===== src/rtl/uart_pkg.sv =====
// Shared constants, TX state type and byte-merge helper for the uart_mmio register front end.
package uart_pkg;

    localparam logic [31:0] OFF_DATA    = 32'h0000_0000;
    localparam logic [31:0] OFF_IER     = 32'h0000_0004;
    localparam logic [31:0] OFF_STATUS  = 32'h0000_0005;
    localparam logic [31:0] OFF_CLKFREQ = 32'h0000_0100;

    localparam int ST_RX_AVAIL = 0;
    localparam int ST_TX_FULL  = 1;
    localparam int ST_OVERRUN  = 2;
    localparam int ST_TX_IDLE  = 5;
    localparam int ST_BUSY     = 6;

    typedef enum logic [1:0] {
        IDLE  = 2'd0,
        SEND  = 2'd1,
        GUARD = 2'd2
    } tx_state_t;

    function automatic logic [31:0] merge_bytes(input logic [31:0] old_val,
                                                input logic [31:0] new_val,
                                                input logic [3:0]  mask);
        logic [31:0] res;
        res = old_val;
        for (int i = 0; i < 4; i++) begin
            if (mask[i]) begin
                res[8*i +: 8] = new_val[8*i +: 8];
            end else begin
                res[8*i +: 8] = old_val[8*i +: 8];
            end
        end
        return res;
    endfunction

endpackage


===== src/rtl/uart_mmio_if.sv =====
// Core data-bus port of uart_mmio: the core drives address/strobes, the block returns read_data/hit.
interface uart_mmio_if;
    logic [31:0] address;
    logic [31:0] write_data;
    logic [3:0]  write_mask;
    logic        write_enable;
    logic        read_enable;
    logic [31:0] read_data;
    logic        hit;

    modport master (output address, write_data, write_mask, write_enable, read_enable,
                    input  read_data, hit);
    modport slave  (input  address, write_data, write_mask, write_enable, read_enable,
                    output read_data, hit);
endinterface


===== src/rtl/sync_fifo.sv =====
// Synchronous FIFO with occupancy count; a push into a full FIFO only lands when a pop happens the same cycle.
module sync_fifo #(
    parameter int WIDTH = 8,
    parameter int DEPTH = 8
) (
    input  logic                     clk,
    input  logic                     rst_n,
    input  logic                     push,
    input  logic                     pop,
    input  logic [WIDTH-1:0]         din,
    output logic [WIDTH-1:0]         dout,
    output logic                     full,
    output logic                     empty,
    output logic [$clog2(DEPTH):0]   count
);
    localparam int AW = $clog2(DEPTH);
    localparam logic [AW:0] FULL_CNT = (AW+1)'(DEPTH);

    logic [WIDTH-1:0] r_mem [DEPTH];
    logic [AW-1:0]    r_wr_ptr;
    logic [AW-1:0]    r_rd_ptr;
    logic [AW:0]      r_count;
    logic             w_do_pop;
    logic             w_do_push;

    assign empty     = (r_count == '0);
    assign full      = (r_count == FULL_CNT);
    assign count     = r_count;
    assign dout      = r_mem[r_rd_ptr];
    assign w_do_pop  = pop & ~empty;
    assign w_do_push = push & (~full | w_do_pop);

    // Storage array, written on accepted pushes only.
    always_ff @(posedge clk) begin
        if (w_do_push) begin
            r_mem[r_wr_ptr] <= din;
        end
    end

    // Pointers and occupancy count.
    always_ff @(posedge clk or negedge rst_n) begin
        if (!rst_n) begin
            r_wr_ptr <= '0;
            r_rd_ptr <= '0;
            r_count  <= '0;
        end else begin
            if (w_do_push) begin
                r_wr_ptr <= r_wr_ptr + {{(AW-1){1'b0}}, 1'b1};
            end
            if (w_do_pop) begin
                r_rd_ptr <= r_rd_ptr + {{(AW-1){1'b0}}, 1'b1};
            end
            case ({w_do_push, w_do_pop})
                2'b10:   r_count <= r_count + {{AW{1'b0}}, 1'b1};
                2'b01:   r_count <= r_count - {{AW{1'b0}}, 1'b1};
                default: r_count <= r_count;
            endcase
        end
    end
endmodule


===== src/rtl/uart_mmio.sv =====
// Memory-mapped UART front end: DATA/STATUS/CLKFREQ registers, TX and RX byte FIFOs, TX launch FSM.
// Optional feature macro: UART_MMIO_IRQ_EN adds the IER register and the registered irq output.
module uart_mmio
    import uart_pkg::*;
#(
    parameter logic [31:0] BASE_ADDR     = 32'h1001_0000,
    parameter int          TX_DEPTH      = 8,
    parameter int          RX_DEPTH      = 8,
    parameter logic [31:0] CLKFREQ_RESET = 32'h0000_ffc0
) (
    input  logic              clk,
    input  logic              rst,
    uart_mmio_if.slave        bus,
    output logic [7:0]        uart_data,
    output logic              uart_write_enable,
    input  logic              uart_busy,
    input  logic [7:0]        uart_rx_data,
    input  logic              uart_rx_valid,
    output logic [31:0]       clk_frequency
`ifdef UART_MMIO_IRQ_EN
    ,
    output logic              irq
`endif
);
    logic                       w_hit_data, w_hit_status, w_hit_clk, w_addr_ier;
    logic                       w_tx_push, w_tx_pop, w_tx_full, w_tx_empty, w_tx_idle;
    logic                       w_rx_pop, w_rx_full, w_rx_empty, w_rx_avail;
    logic                       w_ovr_set, w_ovr_clr;
    logic [7:0]                 w_tx_dout, w_rx_dout;
    logic [$clog2(TX_DEPTH):0]  w_tx_count;
    logic [$clog2(RX_DEPTH):0]  w_rx_count;
    logic [31:0]                w_status, w_read_data;
    logic                       w_hit;
    tx_state_t                  r_state;
    logic [7:0]                 r_uart_data;
    logic                       r_uart_we;
    logic                       r_overrun;
    logic [31:0]                r_clkfreq;

    assign w_hit_data   = (bus.address == BASE_ADDR + OFF_DATA);
    assign w_hit_status = (bus.address == BASE_ADDR + OFF_STATUS);
    assign w_hit_clk    = (bus.address == BASE_ADDR + OFF_CLKFREQ);
    assign w_addr_ier   = (bus.address == BASE_ADDR + OFF_IER);

    assign w_tx_push  = bus.write_enable & bus.write_mask[0] & w_hit_data;
    assign w_tx_pop   = (r_state == IDLE) & ~w_tx_empty & ~uart_busy;
    assign w_tx_idle  = (w_tx_count == '0) & (r_state == IDLE) & ~uart_busy;
    assign w_rx_avail = (w_rx_count != '0);
    assign w_rx_pop   = bus.read_enable & w_hit_data & ~w_rx_empty;
    // A pop in the same cycle frees the slot, so only an unmatched push into a full FIFO is an overrun.
    assign w_ovr_set  = uart_rx_valid & w_rx_full & ~w_rx_pop;
    assign w_ovr_clr  = bus.read_enable & w_hit_status;

    sync_fifo #(.WIDTH(8), .DEPTH(TX_DEPTH)) u_tx_fifo (
        .clk(clk), .rst_n(rst), .push(w_tx_push), .pop(w_tx_pop), .din(bus.write_data[7:0]),
        .dout(w_tx_dout), .full(w_tx_full), .empty(w_tx_empty), .count(w_tx_count)
    );

    sync_fifo #(.WIDTH(8), .DEPTH(RX_DEPTH)) u_rx_fifo (
        .clk(clk), .rst_n(rst), .push(uart_rx_valid), .pop(w_rx_pop), .din(uart_rx_data),
        .dout(w_rx_dout), .full(w_rx_full), .empty(w_rx_empty), .count(w_rx_count)
    );

`ifdef UART_MMIO_IRQ_EN
    logic [1:0] r_ier;
    logic       r_irq;

    // IER register and registered interrupt request.
    always_ff @(posedge clk or negedge rst) begin
        if (!rst) begin
            r_ier <= 2'b00;
            r_irq <= 1'b0;
        end else begin
            if (bus.write_enable & bus.write_mask[0] & w_addr_ier) begin
                r_ier <= bus.write_data[1:0];
            end
            r_irq <= (r_ier[0] & w_rx_avail) | (r_ier[1] & w_tx_idle) | (r_ier[0] & r_overrun);
        end
    end
    assign irq = r_irq;
`endif

    // STATUS word assembled from package bit indices.
    always_comb begin
        w_status              = 32'h0;
        w_status[ST_RX_AVAIL] = w_rx_avail;
        w_status[ST_TX_FULL]  = w_tx_full;
        w_status[ST_OVERRUN]  = r_overrun;
        w_status[ST_TX_IDLE]  = w_tx_idle;
        w_status[ST_BUSY]     = uart_busy;
    end

    // Combinational read mux and address-hit decode.
    always_comb begin
        w_read_data = 32'h0;
        w_hit       = 1'b0;
        if (w_hit_data) begin
            w_hit       = 1'b1;
            w_read_data = w_rx_empty ? 32'h0 : {24'h0, w_rx_dout};
        end else if (w_hit_status) begin
            w_hit       = 1'b1;
            w_read_data = w_status;
        end else if (w_hit_clk) begin
            w_hit       = 1'b1;
            w_read_data = r_clkfreq;
        end else if (w_addr_ier) begin
`ifdef UART_MMIO_IRQ_EN
            w_hit       = 1'b1;
            w_read_data = {30'h0, r_ier};
`else
            w_hit       = 1'b0;
            w_read_data = 32'h0;
`endif
        end else begin
            w_hit       = 1'b0;
            w_read_data = 32'h0;
        end
    end

    assign bus.read_data = w_read_data;
    assign bus.hit       = w_hit;

    // Sticky overrun flag; a same-cycle set beats the read clear.
    always_ff @(posedge clk or negedge rst) begin
        if (!rst) begin
            r_overrun <= 1'b0;
        end else if (w_ovr_set) begin
            r_overrun <= 1'b1;
        end else if (w_ovr_clr) begin
            r_overrun <= 1'b0;
        end else begin
            r_overrun <= r_overrun;
        end
    end

    // CLKFREQ register with per-byte write enables.
    always_ff @(posedge clk or negedge rst) begin
        if (!rst) begin
            r_clkfreq <= CLKFREQ_RESET;
        end else if (bus.write_enable & w_hit_clk) begin
            r_clkfreq <= merge_bytes(r_clkfreq, bus.write_data, bus.write_mask);
        end else begin
            r_clkfreq <= r_clkfreq;
        end
    end

    // TX launch FSM; GUARD covers the cycle before the serializer raises busy.
    always_ff @(posedge clk or negedge rst) begin
        if (!rst) begin
            r_state     <= IDLE;
            r_uart_data <= 8'hff;
            r_uart_we   <= 1'b0;
        end else begin
            case (r_state)
                IDLE: begin
                    if (w_tx_pop) begin
                        r_state     <= SEND;
                        r_uart_data <= w_tx_dout;
                        r_uart_we   <= 1'b1;
                    end else begin
                        r_uart_we   <= 1'b0;
                    end
                end
                SEND: begin
                    r_state   <= GUARD;
                    r_uart_we <= 1'b0;
                end
                GUARD: begin
                    r_state   <= IDLE;
                    r_uart_we <= 1'b0;
                end
                default: begin
                    r_state   <= IDLE;
                    r_uart_we <= 1'b0;
                end
            endcase
        end
    end

    assign uart_data         = r_uart_data;
    assign uart_write_enable = r_uart_we;
    assign clk_frequency     = r_clkfreq;
endmodule


===== src/flat_wrapper.sv =====
// flat-port wrapper written by rule: the top's interface ports become plain ports
module uart_mmio_flat import uart_pkg::*;
#(
    parameter logic [31:0] BASE_ADDR     = 32'h1001_0000,
    parameter int          TX_DEPTH      = 8,
    parameter int          RX_DEPTH      = 8,
    parameter logic [31:0] CLKFREQ_RESET = 32'h0000_ffc0
)
  (clk, rst, uart_data, uart_write_enable, uart_busy, uart_rx_data, uart_rx_valid, clk_frequency, bus_address, bus_write_data, bus_write_mask, bus_write_enable, bus_read_enable, bus_read_data, bus_hit);
  uart_mmio_if bus_i ();
  input  logic clk;
  input  logic rst;
  output logic [7:0] uart_data;
  output logic uart_write_enable;
  input  logic uart_busy;
  input  logic [7:0] uart_rx_data;
  input  logic uart_rx_valid;
  output logic [31:0] clk_frequency;
  input wire logic [$bits(bus_i.address)-1:0] bus_address;
  input wire logic [$bits(bus_i.write_data)-1:0] bus_write_data;
  input wire logic [$bits(bus_i.write_mask)-1:0] bus_write_mask;
  input wire logic [$bits(bus_i.write_enable)-1:0] bus_write_enable;
  input wire logic [$bits(bus_i.read_enable)-1:0] bus_read_enable;
  output wire logic [$bits(bus_i.read_data)-1:0] bus_read_data;
  output wire logic [$bits(bus_i.hit)-1:0] bus_hit;
  assign bus_i.address = bus_address;
  assign bus_i.write_data = bus_write_data;
  assign bus_i.write_mask = bus_write_mask;
  assign bus_i.write_enable = bus_write_enable;
  assign bus_i.read_enable = bus_read_enable;
  assign bus_read_data = bus_i.read_data;
  assign bus_hit = bus_i.hit;
  uart_mmio #(.BASE_ADDR(BASE_ADDR), .TX_DEPTH(TX_DEPTH), .RX_DEPTH(RX_DEPTH), .CLKFREQ_RESET(CLKFREQ_RESET)) u_core (.clk(clk), .rst(rst), .bus(bus_i), .uart_data(uart_data), .uart_write_enable(uart_write_enable), .uart_busy(uart_busy), .uart_rx_data(uart_rx_data), .uart_rx_valid(uart_rx_valid), .clk_frequency(clk_frequency));
endmodule

===== config.mk =====
export PLATFORM = asap7
export DESIGN_NAME = uart_mmio_flat
export DESIGN_NICKNAME = d
export VERILOG_FILES = /design/src/rtl/uart_pkg.sv /design/src/rtl/uart_mmio_if.sv /design/src/rtl/sync_fifo.sv /design/src/rtl/uart_mmio.sv /design/src/flat_wrapper.sv
export SDC_FILE = /design/constraint.sdc
export NUM_CORES = 1
export LEC_CHECK = 0
export ABC_CLOCK_PERIOD_IN_PS = 410
export BUFFER_PORTS_ARGS = -buffer_cell BUFx2_ASAP7_75t_R
export CELL_PAD_IN_SITES_DETAIL_PLACEMENT = 0
export CELL_PAD_IN_SITES_GLOBAL_PLACEMENT = 2
export CORE_AREA = 1 1 21 21.2
export CORNER = BC
export DETAILED_ROUTE_END_ITERATION = 7
export DIE_AREA = 0 0 22 22.2
export GPL_TIMING_DRIVEN = 0
export HOLD_SLACK_MARGIN = 2.0
export PLACE_DENSITY_LB_ADDON = 0.1
export SLEW_MARGIN = 15
export SYNTH_ARGS = -nofsm -noshare
export SYNTH_HDL_FRONTEND = slang
export SYNTH_HIERARCHICAL = 1
export SYNTH_MINIMUM_KEEP_SIZE = 0
export SYNTH_SLANG_ARGS = --single-unit

===== constraint.sdc =====
# times in ps, capacitances in fF
create_clock -name clk -period 410 [get_ports clk]
set_input_delay 20.5 -clock clk [delete_from_list [all_inputs] [get_ports clk]]
set_output_delay 20.5 -clock clk [all_outputs]
set_load 5 [all_outputs]

Word level (Yosys, flattened, before mapping)
Memory sizes are Yosys's and may differ from the RTL's. A register that Yosys moved wholly into a read port is not among the register bits.
Cells that the tools add are included.
{ "classes": {"n_addsub": 8, "bitwise": 24, "eq_ne": 11, "reduce_logical": 13, "mux": 19} }
{ "op_table": {"columns": ["operator", "n"], "rows": [
  ["32-bit by 29-bit equality test with 1-bit output, second input constant", 3],
  ["32-bit 2-to-1 mux", 3],
  ["1-bit bitwise AND", 16],
  ["4-bit case mux with 2 select lines", 2],
  ["3-bit by 1-bit adder with 3-bit output, second input constant", 4],
  ["1-bit 2-to-1 mux", 11],
  ["2-bit AND reduction", 5],
  ["4-bit by 1-bit adder with 4-bit output, second input constant", 2],
  ["4-bit equality test, second input constant", 2],
  ["4-bit logical NOT", 2],
  ["8-bit 2-to-1 mux", 1],
  ["4-bit by 1-bit subtractor with 4-bit output, second input constant", 2],
  ["2-bit by 1-bit equality test with 1-bit output, second input constant", 3],
  ["1-bit inverter", 6],
  ["2-bit nonzero test", 3],
  ["2-bit equality test, second input constant", 2],
  ["2-bit case mux with 2 select lines", 1],
  ["4-bit nonzero test", 1],
  ["2-bit logical NOT", 1],
  ["2-bit 2-to-1 mux", 1],
  ["2-bit != test, second input constant", 1],
  ["1-bit bitwise OR", 2],
  ["1-bit logical NOT", 1]
]} }
{ "totals": {"memories": 2, "output_inout_bits": 74, "ramBits": 128, "register_bits": 56} }
{ "memory_table": {"columns": ["name", "words", "width", "read_ports", "rd_clocked_by_memory_dff", "write_ports", "line", "source"], "rows": [
  ["u_core.u_rx_fifo.r_mem", 8, 8, 1, 0, 1, "sync_fifo.sv:19", "logic [WIDTH-1:0] r_mem [DEPTH];"],
  ["u_core.u_tx_fifo.r_mem", 8, 8, 1, 1, 1, "sync_fifo.sv:19", null]
]} }

Logic depth before layout (Yosys ltp)
Gate-level depths: netlist of the first run.
{ "depth": {"depth_word": 9, "depth_mapped": 13} }

By module
Netlist of the first run, hierarchy kept.
{ "modules_own_cells": {"columns": ["mod", "area_per_inst_um2", "instances", "cells_per_inst", "seq_area_each_um2"], "rows": [
  ["sync_fifo", 55.564, 2, 451, 22.453],
  ["uart_mmio", 38.054, 1, 284, 16.680]
]} }

Worst setup path after synthesis of the first run
Ideal clock, no wire load.
{ "synth_timing": {"kind": "flip-flop to flip-flop", "startpoint": "register u_core.u_tx_fifo.r_count[0], in the netlist u_core/u_tx_fifo/count[0]", "endpoint": "register u_core.u_tx_fifo.r_count[2], in the netlist u_core/u_tx_fifo/count[2]", "t_arrival_ps": 310.0, "setup_time_ps": 14.7, "path_stages_with_launch": 13, "synth_period_minus_slack_ps": 324.7, "required_ps": 395.3, "path_slack_ps": 85.3, "cell_sequence": "DFFASRHQNx1 AND4x1 INVx1 AND4x1 BUFx2 BUFx2 OA211x2 BUFx2 FAx1 INVx1 OR5x1 NAND2x1 OR4x1"} }
{ "synth_between": {"elab_chain_cells": 9} }
{ "synth_rtl": {"columns": ["element", "line", "source"], "rows": [
  ["start, declared", "sync_fifo.sv:22", "logic [AW:0] r_count;"],
  ["start signal, assigned", "sync_fifo.sv:54", "2'b10: r_count <= r_count + {{AW{1'b0}}, 1'b1};"],
  ["start signal, assigned", "sync_fifo.sv:55", "2'b01: r_count <= r_count - {{AW{1'b0}}, 1'b1};"],
  ["start signal, assigned", "sync_fifo.sv:56", "default: r_count <= r_count;"],
  ["4-bit logical NOT (*)", "sync_fifo.sv:26", "assign empty = (r_count == '0);"],
  ["named net u_core.w_tx_empty", "uart_mmio.sv:26", "logic w_tx_push, w_tx_pop, w_tx_full, w_tx_empty, w_tx_idle;"],
  ["1-bit inverter (*)", "uart_mmio.sv:46", "assign w_tx_pop = (r_state == IDLE) & ~w_tx_empty & ~uart_busy;"],
  ["1-bit bitwise AND (*) (2 in series)", "uart_mmio.sv:46", null],
  ["named net u_core.w_tx_pop", "uart_mmio.sv:26", null],
  ["1-bit bitwise AND (*)", "sync_fifo.sv:30", "assign w_do_pop = pop & ~empty;"],
  ["1-bit bitwise OR", "sync_fifo.sv:31", "assign w_do_push = push & (~full | w_do_pop);"],
  ["1-bit bitwise AND", "sync_fifo.sv:31", null],
  ["2-bit by 1-bit equality test with 1-bit output or 2-bit equality test (tied branches)", "sync_fifo.sv:53", "case ({w_do_push, w_do_pop})"],
  ["4-bit case mux with 2 select lines or 2-bit nonzero test (tied branches)", null, null]
]} }
The timed path passes the listed nets; every way through them passes the cells marked *.
A chain may end at the register's enable or synchronous reset.

Worst setup path after layout of the first run
Same ends and word-level chain as after synthesis.

==> impl_metrics.toml, run 1 <==
[finish]
mostFrequentLayoutCells = "307 x BUFx2, 191 x INVx1, 138 x AO21x1, 128 x DFFHQNx1, 104 x AND3x1"
n_antenna_cell = 0
fin_nets = 1613
fin_area_um2 = 182
instances_no_fill = 1690
final_common_cell = "BUFx2"
drive_gt1_share_pct = 38.7
areaGrowthSynthToFinish_pct = 22.1

[die]
die-area_um2 = 488
initial_core_util_pct = 37.5
io_pins = 156
design.core.area_um2 = 398
rows = 74
die_h_um = 22.2
die_w_um = 22

[setup_path]
max_stage_delay_ps = 60
rr_endpoint = "u_core/u_tx_fifo/count[2]$_DFFE_PN0P_"
crit_slowest_cell = "DFFASRHQNx1"
path_max_fanout = 18
worstPathRequired_ps = 461
cp_cell_sequence = "AND4x1, INVx1, AND4x1, BUFx2, BUFx2, OA211x2, BUFx2, FAx1, INVx1, OR5x1, NAND2x1, OR4x1"
cp_num_buf_inv = 5
rrSetupSlack_ps = 42
critPathTopFamily = "simple AND/OR/NAND/NOR gates"
path_class = "reg -> reg"
r2r_cells = 12
r2r-start = "u_core/u_tx_fifo/count[0]$_DFFE_PN0P_"
critPathArrivalTime_ps = 418
start_kind = "flip-flop"
cpMostUsedCell = "BUFx2"
endpoint_kind = "flip-flop"

[cts]
cts-resized-gates = 0
cts_buffers = 17
clkTransAtPathRegs_ps = 14
htreeDepth = 4
cts_root_buf = "BUFx4"
clockBufferDepth = 2
cts_tree = "built"
cts_sinks = 192
clock_latency_ps = 66

[sta]
fin_worst_skew_ps = 4.38
slew_violations = 0
hold_viol = 0
finalSetupViolCount = 0
setup_tns_ps = 0
worstMarginPinSlew_ps = 70.2
slew_headroom_pct = 78.1
timing.final.crit_period_ps = 368
fin_crit_sh_pct = 89.7
rsz0062_at_grt = "no"
max_freq_mhz = 2720

[place]
place_congestion = 0.560
placedInstanceArea_um2 = 168
io_buffers = 154
dp_cells = 1551
hpwl_um = 2910

[global_route]
grt_pass1_vias = 11000
grt.overflow.total = 0
grt_max_degree = 27
grtUsageTotal_pct = 10.1
grt_pass1_wl_um = 6070

[yosys]
synth_cell_type_count = 39
synth_top_area_share_pct = 25.0
synth_comb_area_leader = "simple AND/OR/NAND/NOR gates"
syn_area_per_cell_um2 = 0.126
synth_compound_area_share_pct = 20.2
synth_seq_area_share_pct = 41.3
yosys.area_share.adder_pct = 0.274
ys.flop_type = "DFFHQNx1"
async_reset_ff_share_pct = 33.3
synth_top_area_cell = "DFFHQNx1"
yosys-top-cells-area = "DFFHQNx1 25%, DFFASRHQNx1 16%, AO21x1 8.1%"
synth_xor_area_share_pct = 1.29
syn-instance-count = 1186
synthSimpleGateAreaFrac_pct = 26.3
synthesis.area_um2 = 149
ys_seq_elements = 192
synth_warnings = 35

[routing]
routed_wl_um = 4090
dr.pass1.iters = 4
drt_iter0_drc = 216
drcViolationCount = 0
vias_per_cell = 7.12
vias = 12000
postRouteAntennaNets = 0
wl_per_cell_um = 2.42

[power]
powerDensity_nw_per_um2 = 15200
ir_drop_mv = 6.59
leakagePower_nw = 115
p_total_mw = 2.77

[worst_hold_path]
worstHoldPathCells = 5
min_to = "u_core/u_tx_fifo/r_mem[7][5]$_DFFE_PP_"
hp-start = "bus_write_data[5]"
hp-class = "in -> reg"

[run_status]
status = "complete, no violations"

[job]
cap_violations = 0
[sequential cells by signal, indices dropped and copies added, names as in the netlist, 4 cells and up]
register,count
u_core/u_rx_fifo/r_mem,64
u_core/u_tx_fifo/r_mem,64
u_core/clk_frequency,32
u_core/uart_data,8
u_core/u_rx_fifo/count,4
u_core/u_tx_fifo/count,4
[final cells by class]
| cell class | count | area (µm²) |
|---|---|---|
| tie | 64 | 2.80 |
| buffer | 77 | 7.35 |
| fill | 2197 | 216 |
| clock buffer | 22 | 4.83 |
| tap | 148 | 4.32 |
| timing repair buffer | 263 | 19.7 |
| multi-input combinational | 723 | 71.8 |
| inverter | 191 | 8.35 |
| sequential | 192 | 61.6 |
| clock inverter | 10 | 1.43 |
[power breakdown]
group | switching (mW) | total (mW) | internal [mW] | leakage [nW]
logic | 0.574 | 1.13 | 0.552 | 82.6
registers | 0.0873 | 0.998 | 0.911 | 27.1
clock network | 0.297 | 0.650 | 0.353 | 5.50
total | 0.958 | 2.77 | 1.82 | 115
[what timing repair did]
item                      CTS  global route
hold endpoints to repair  180             3
hold buffers              104             3
setup buffers               0             0
[cell usage after synthesis (33+ instances only)]
cell type      n
AND2x2        46
OA211x2       56
DFFASRHQNx1   64
OA21x2        69
NAND2x1       88
NOR2x1        33
AO21x1       138
OR5x1         36
INVx1        191
DFFHQNx1     128
AND3x1       104
BUFx2         46
[kinds of logic after synthesis]
| kind of cell | count (synthesis) |
|---|---|
| adder cells (fa/ha/maj) | 2 |
| AND/OR/NAND/NOR | 409 |
| AO/OA/AOI/OAI | 300 |
| XOR/XNOR | 12 |
| flip-flops | 192 |
| other | 3 |
| buffers and inverters | 268 |
[worst max path at each step]
stage,from,to,slack [ps],cells after the start
CTS,u_core/u_tx_fifo/count[0]$_DFFE_PN0P_,u_core/u_tx_fifo/count[2]$_DFFE_PN0P_,45,12
global placement,u_core/u_tx_fifo/count[0]$_DFFE_PN0P_,u_core/u_tx_fifo/count[2]$_DFFE_PN0P_,49,12
detailed placement,u_core/u_tx_fifo/count[0]$_DFFE_PN0P_,u_core/u_tx_fifo/count[1]$_DFFE_PN0P_,51,11
floorplan,u_core/u_tx_fifo/count[0]$_DFFE_PN0P_,u_core/u_tx_fifo/count[2]$_DFFE_PN0P_,85,12
global route,u_core/u_tx_fifo/count[0]$_DFFE_PN0P_,u_core/u_tx_fifo/count[2]$_DFFE_PN0P_,33,12
finish,u_core/u_tx_fifo/count[0]$_DFFE_PN0P_,u_core/u_tx_fifo/count[2]$_DFFE_PN0P_,42,12
[tightest hold or removal path, cell delays in order]
cell and delay (ps):
BUFx2 10, BUFx2 12, BUFx2 16, AND3x1 13, AO21x1 12
[stage by stage]
stage                     utilization (%)  hold WS, ps  setup slack (ps)
after CTS                            45.7         2.06              45.4
after global routing                 45.7         5.79              33.1
after global placement               42.0         44.3              49.3
after floorplan                         -        -5.29              85.3
after detailed placement             42.2         33.5              51.4
final                                45.7         9.35              42.3
[layer usage]
layer	global-route usage, %	routed length [µm]	vias up
M4	1.75	196	153
M3	21.2	2080	576
M2	23.3	1670	6637
M1	-	-	4672
M7	0	0	-
M6	0	0	0
M5	2.96	145	0
(Power assumes the default switching activity.)
==> inputs of run 2 (changes only) <==
ABC_CLOCK_PERIOD_IN_PS = 430   (was 410)
CORE_AREA = 2 2 21.5 21.7   (was 1 1 21 21.2)
DIE_AREA = 0 0 23.5 23.7   (was 0 0 22 22.2)
clock period = 430 ps   (was 410 ps; I/O delays follow)
==> impl_metrics.toml, run 2 (same netlist as run 1, synthesis figures left out) <==
[run_status]
status = "complete, no violations"

[setup_path]
critPathArrivalTime_ps = 409
r2r-start = "u_core/u_tx_fifo/count[0]$_DFFE_PN0P_"
path_class = "reg -> reg"
startpoint = "u_core/u_tx_fifo/count[0]$_DFFE_PN0P_"
endpoint_kind = "flip-flop"
worstPathRequired_ps = 479
path_max_fanout = 18
start_kind = "flip-flop"

[job]
cap_violations = 0

[sta]
slew_headroom_pct = 79.9
slew_violations = 0
rsz0062_at_grt = "no"
fin_worst_skew_ps = 5.29
finalSetupViolCount = 0
setup_tns_ps = 0
timing.final.crit_period_ps = 361
max_freq_mhz = 2770
worstMarginPinSlew_ps = 64.2
fin_crit_sh_pct = 83.9
hold_viol = 0

[power]
powerDensity_nw_per_um2 = 14400
p_sw_mw = 0.916
pwr-share-seq_pct = 36.3
swShare_pct = 34.9
clockPowerShare_pct = 23.2
p_int_mw = 1.71
leakagePower_nw = 115
p_comb_share_pct = 40.5
ir_drop_mv = 5.16

[global_route]
grt_pass1_vias = 10700
grt_pass1_wl_um = 6140
grt.overflow.total = 0
grt_max_degree = 65
grtUsageTotal_pct = 8.75

[die]
die-area_um2 = 557
design.core.area_um2 = 378
die_w_um = 23.5
initial_core_util_pct = 39.5
rows = 72
io_pins = 156
die_h_um = 23.7

[cts]
cts_buffers = 17
postCtsSetupBuffers = 0
cts_tree = "built"
clockBufferDepth = 2
cts_root_buf = "BUFx4"
htreeDepth = 4
clkTransAtPathRegs_ps = 16
cts_sinks = 192
clock_latency_ps = 66

[finish]
final_common_cell = "BUFx2"
fin_area_um2 = 182
drive_gt1_share_pct = 38.5
areaGrowthSynthToFinish_pct = 22.0
fin_nets = 1609
n_antenna_cell = 0
mostFrequentLayoutCells = "303 x BUFx2, 191 x INVx1, 138 x AO21x1, 128 x DFFHQNx1, 104 x AND3x1"

[worst_hold_path]
hp-start = "uart_rx_data[4]"
hp-class = "in -> reg"

[routing]
vias = 11800
drcViolationCount = 0
vias_per_cell = 7.00
dr.pass1.iters = 4
routed_wl_um = 4140
wl_per_cell_um = 2.46
drt_iter0_drc = 303
postRouteAntennaNets = 0

[place]
io_buffers = 154
place_congestion = 0.567
hpwl_um = 2980
placedInstanceArea_um2 = 167
## run 2: through the flow
| step | hold slack [ps] | instances | worst slack, ps | total power, mW | util (%) |
|---|---|---|---|---|---|
| global route | 2.18 | 1682 | 57.3 | 2.71 | 48.2 |
| finish | 4.47 | 1682 | 69.2 | 2.63 | 48.2 |
| global placement | 44.2 | 1545 | 76.9 | 2.01 | 44.3 |
| detailed placement | 44.2 | 1545 | 76.5 | 2.01 | 44.3 |
| CTS | 2.37 | 1676 | 70.3 | 2.64 | 47.9 |
| floorplan | -4.29 | 1247 | 105 | 1.85 | - |
## run 2: final cells by class
cell class                 count  area, µm²
inverter                     191       8.35
buffer                        77       7.35
sequential                   192       61.6
fill                        2121        196
tie                           64       2.80
clock buffer                  20       4.48
timing repair buffer         259       19.4
multi-input combinational    723       71.8
clock inverter                12       2.08
tap                          144       4.20
## run 2: path summary, 6_finish.rpt
path | cells past startpoint | slack, ps | end
max | 12 | 69 | u_core/u_tx_fifo/count[2]$_DFFE_PN0P_
min | 4 | 4 | u_core/u_rx_fifo/r_mem[0][4]$_DFFE_PP_
max reg2reg | 12 | 69 | u_core/u_tx_fifo/count[2]$_DFFE_PN0P_
min reg2reg | 2 | 45 | u_core/u_rx_fifo/r_mem[7][2]$_DFFE_PP_
max in group asynchronous | 7 | 339 | u_core/uart_data[7]$_DFFE_PN1P_
min in group asynchronous | 6 | 14 | u_core/clk_frequency[26]$_DFFE_PN0P_
## run 2: routing by layer
| layer | track usage [%] | vias up | wire length (µm) |
|---|---|---|---|
| M6 | 0 | 0 | 0 |
| M7 | 0 | - | 0 |
| M3 | 18.9 | 573 | 2140 |
| M5 | 2.78 | 0 | 177 |
| M1 | - | 4664 | - |
| M2 | 19.1 | 6386 | 1610 |
| M4 | 1.51 | 154 | 216 |
## run 2: worst max-delay path, stage by stage (launching register included)
cell and delay (ps):
DFFASRHQNx1 60, AND4x1 32, INVx1 10, AND4x1 16, BUFx2 24, BUFx2 38
OA211x2 39, BUFx2 19, FAx1 28, INVx1 16, OR5x1 36, NAND2x1 9
OR4x1 14
## run 2: power groups by stage
stage,combinational (mW),sequential [mW],clock (mW)
2_1_floorplan,0.884,0.965,0
3_3_place_gp,1.03,0.974,0
3_5_place_dp,1.03,0.975,0
4_1_cts,1.06,0.955,0.619
5_1_grt,1.11,0.961,0.638
6_report,1.06,0.953,0.609
## run 2: repair_timing
action                                 in CTS  in global routing
endpoints found under the hold margin     162                 17
resized for setup                           0                  0
setup endpoints to repair                   0                  0
hold buffers                               99                  4
==> inputs of run 3 (changes only) <==
ABC_AREA = 1   (was default)
ABC_CLOCK_PERIOD_IN_PS = 300   (was 430)
CORE_AREA = 2 2 23.5 23.7   (was 2 2 21.5 21.7)
DIE_AREA = 0 0 25.5 25.7   (was 0 0 23.5 23.7)
clock period = 300 ps   (was 430 ps; I/O delays follow)
==> impl_metrics.toml, run 3 <==
[run_status]
status = "complete, no violations"

[sta]
fin_crit_sh_pct = 95.5
hold_viol = 0
fin_ws_ps = 13.5
timing.hold.ws_ps = 4.77
setup_tns_ps = 0
slew_headroom_pct = 71.7
worstMarginPinSlew_ps = 90.5
rsz0062_at_grt = "no"
finalSetupViolCount = 0
timing.final.crit_period_ps = 286
slew_violations = 0
fin_worst_skew_ps = 5.34
max_freq_mhz = 3490

[yosys]
syn_area_per_cell_um2 = 0.132
synth_seq_area_share_pct = 38.7
synth_top_area_share_pct = 23.5
synthSimpleGateAreaFrac_pct = 25.4
ys_top_cells_by_count = "247 x INVx1, 158 x NAND2x1, 155 x OAI21x1"
synth_xor_area_share_pct = 1.01
synth_comb_area_leader = "simple AND/OR/NAND/NOR gates"
synth.most_common_cell = "INVx1"
yosys.area_share.adder_pct = 0.257
ys.flop_type = "DFFHQNx1"
async_reset_ff_share_pct = 33.3
synth_top_area_cell = "DFFHQNx1"
synth_compound_area_share_pct = 23.3
syn-instance-count = 1201
yosys-top-cells-area = "DFFHQNx1 23%, DFFASRHQNx1 15%, OAI21x1 11%"
synthesis.area_um2 = 159
synth_warnings = 35
synth_cell_type_count = 32
ys_seq_elements = 192

[place]
hpwl_um = 2950
io_buffers = 152
dp_cells = 1572
placedInstanceArea_um2 = 177
dp_slack_ps = -30.1
place_congestion = 0.532

[finish]
fin_util_pct = 43.4
drive_gt1_share_pct = 32.2
areaGrowthSynthToFinish_pct = 24.8
fin_area_um2 = 198
final_common_cell = "BUFx2"
n_antenna_cell = 0
fin_nets = 1684
mostFrequentLayoutCells = "333 x BUFx2, 245 x INVx1, 158 x NAND2x1, 155 x OAI21x1, 128 x DFFHQNx1"
instances_no_fill = 1771

[routing]
dr.pass1.iters = 3
drt_iter0_drc = 109
drcViolationCount = 0
vias = 11100
postRouteAntennaNets = 0
vias_per_cell = 6.26
wl_per_cell_um = 2.20
routed_wl_um = 3890

[setup_path]
endpoint_kind = "output port"
start_kind = "flip-flop"
worstPathRequired_ps = 285
path_class = "reg -> out"
path_max_fanout = 10
critPathArrivalTime_ps = 271

[cts]
cts_tree = "built"
clock_latency_ps = 62
htreeDepth = 4
cts_root_buf = "BUFx8"
clockBufferDepth = 2
cts_sinks = 192
clkTransAtPathRegs_ps = 12
cts_buffers = 17

[power]
powerDensity_nw_per_um2 = 16000
ir_drop_mv = 5.69
leakagePower_nw = 126
p_total_mw = 3.18

[die]
initial_core_util_pct = 34.8
design.core.area_um2 = 457
die-area_um2 = 655
die_h_um = 25.7
die_w_um = 25.5
io_pins = 156
rows = 79

[global_route]
grt_pass1_wl_um = 5940
grt_pass1_vias = 10300
grtUsageTotal_pct = 7.17
grt_max_degree = 65
grt.overflow.total = 0

[job]
cap_violations = 0

[worst_hold_path]
hp-class = "in -> reg"
==> run 3: final cells by class <==
class | instances | area, µm²
multi-input combinational | 703 | 79.6
buffer | 47 | 6.53
clock inverter | 5 | 0.642
inverter | 255 | 11.4
sequential | 192 | 61.6
clock buffer | 27 | 7.29
tie | 64 | 2.80
tap | 158 | 4.61
fill | 2432 | 259
timing repair buffer | 320 | 24.0
==> run 3: power by group <==
group	internal (mW)	switching (mW)
Clock	0.699	0.411
Sequential	1.16	0.0829
Combinational	0.338	0.488
Total	2.20	0.982
==> run 3: cell families (layout without fill, tap and decap cells) <==
family / count (synthesis) / in the layout
DFF: 192 / 192
buffers and inverters: 303 / 654
AOI/OAI and AO/OA: 319 / 319
and+or+nand+nor: 372 / 372
adders and majority gates: 2 / 2
xor gates and xnor gates: 10 / 10
other: 3 / 64
==> run 3: worst paths after layout <==
path	slack [ps]	cells after the start	startpoint	endpoint
max reg2reg	21	13	u_core/u_tx_fifo/count[2]$_DFFE_PN0P_	u_core/u_tx_fifo/r_mem[5][4]$_DFFE_PP_
min reg2reg	41	1	u_core/r_state[0]$_DFFE_PN0P_	u_core/r_state[1]$_DFFE_PN0P_
min in group asynchronous	11	6	rst	u_core/clk_frequency[23]$_DFFE_PN0P_
max	14	8	u_core/u_rx_fifo/r_rd_ptr[0]$_DFFE_PN0P_	bus_read_data[0]
min	5	4	uart_rx_data[3]	u_core/u_rx_fifo/r_mem[5][3]$_DFFE_PP_
max in group asynchronous	219	7	rst	u_core/uart_data[2]$_DFFE_PN1P_
==> run 3: worst max-delay path: stages (launching register included) <==
cell,delay [ps]
DFFASRHQNx1,38
BUFx2,26
NOR2x1,27
BUFx3,29
AOI221x1,21
AOI22x1,20
NAND2x1,9
NAND2x1,10
BUFx2,21
==> run 3: per-layer routing <==
| metal | wire, µm | vias to the layer above | global-route usage [%] |
|---|---|---|---|
| M1 | - | 4488 | - |
| M2 | 1820 | 6137 | 18.4 |
| M3 | 1730 | 389 | 13.0 |
| M4 | 276 | 65 | 2.14 |
| M5 | 71 | 0 | 1.58 |
| M6 | 0 | 0 | 0 |
| M7 | 0 | - | 0 |
==> run 3: timing repair <==
action | in CTS | in global routing
endpoints found under the hold margin | 154 | 14
setup buffers | 5 | 2
pin swaps | 1 | 0
hold buffers | 155 | 4
setup endpoints to repair | 78 | 31
resized for setup | 4 | 5
gates cloned | 0 | 0
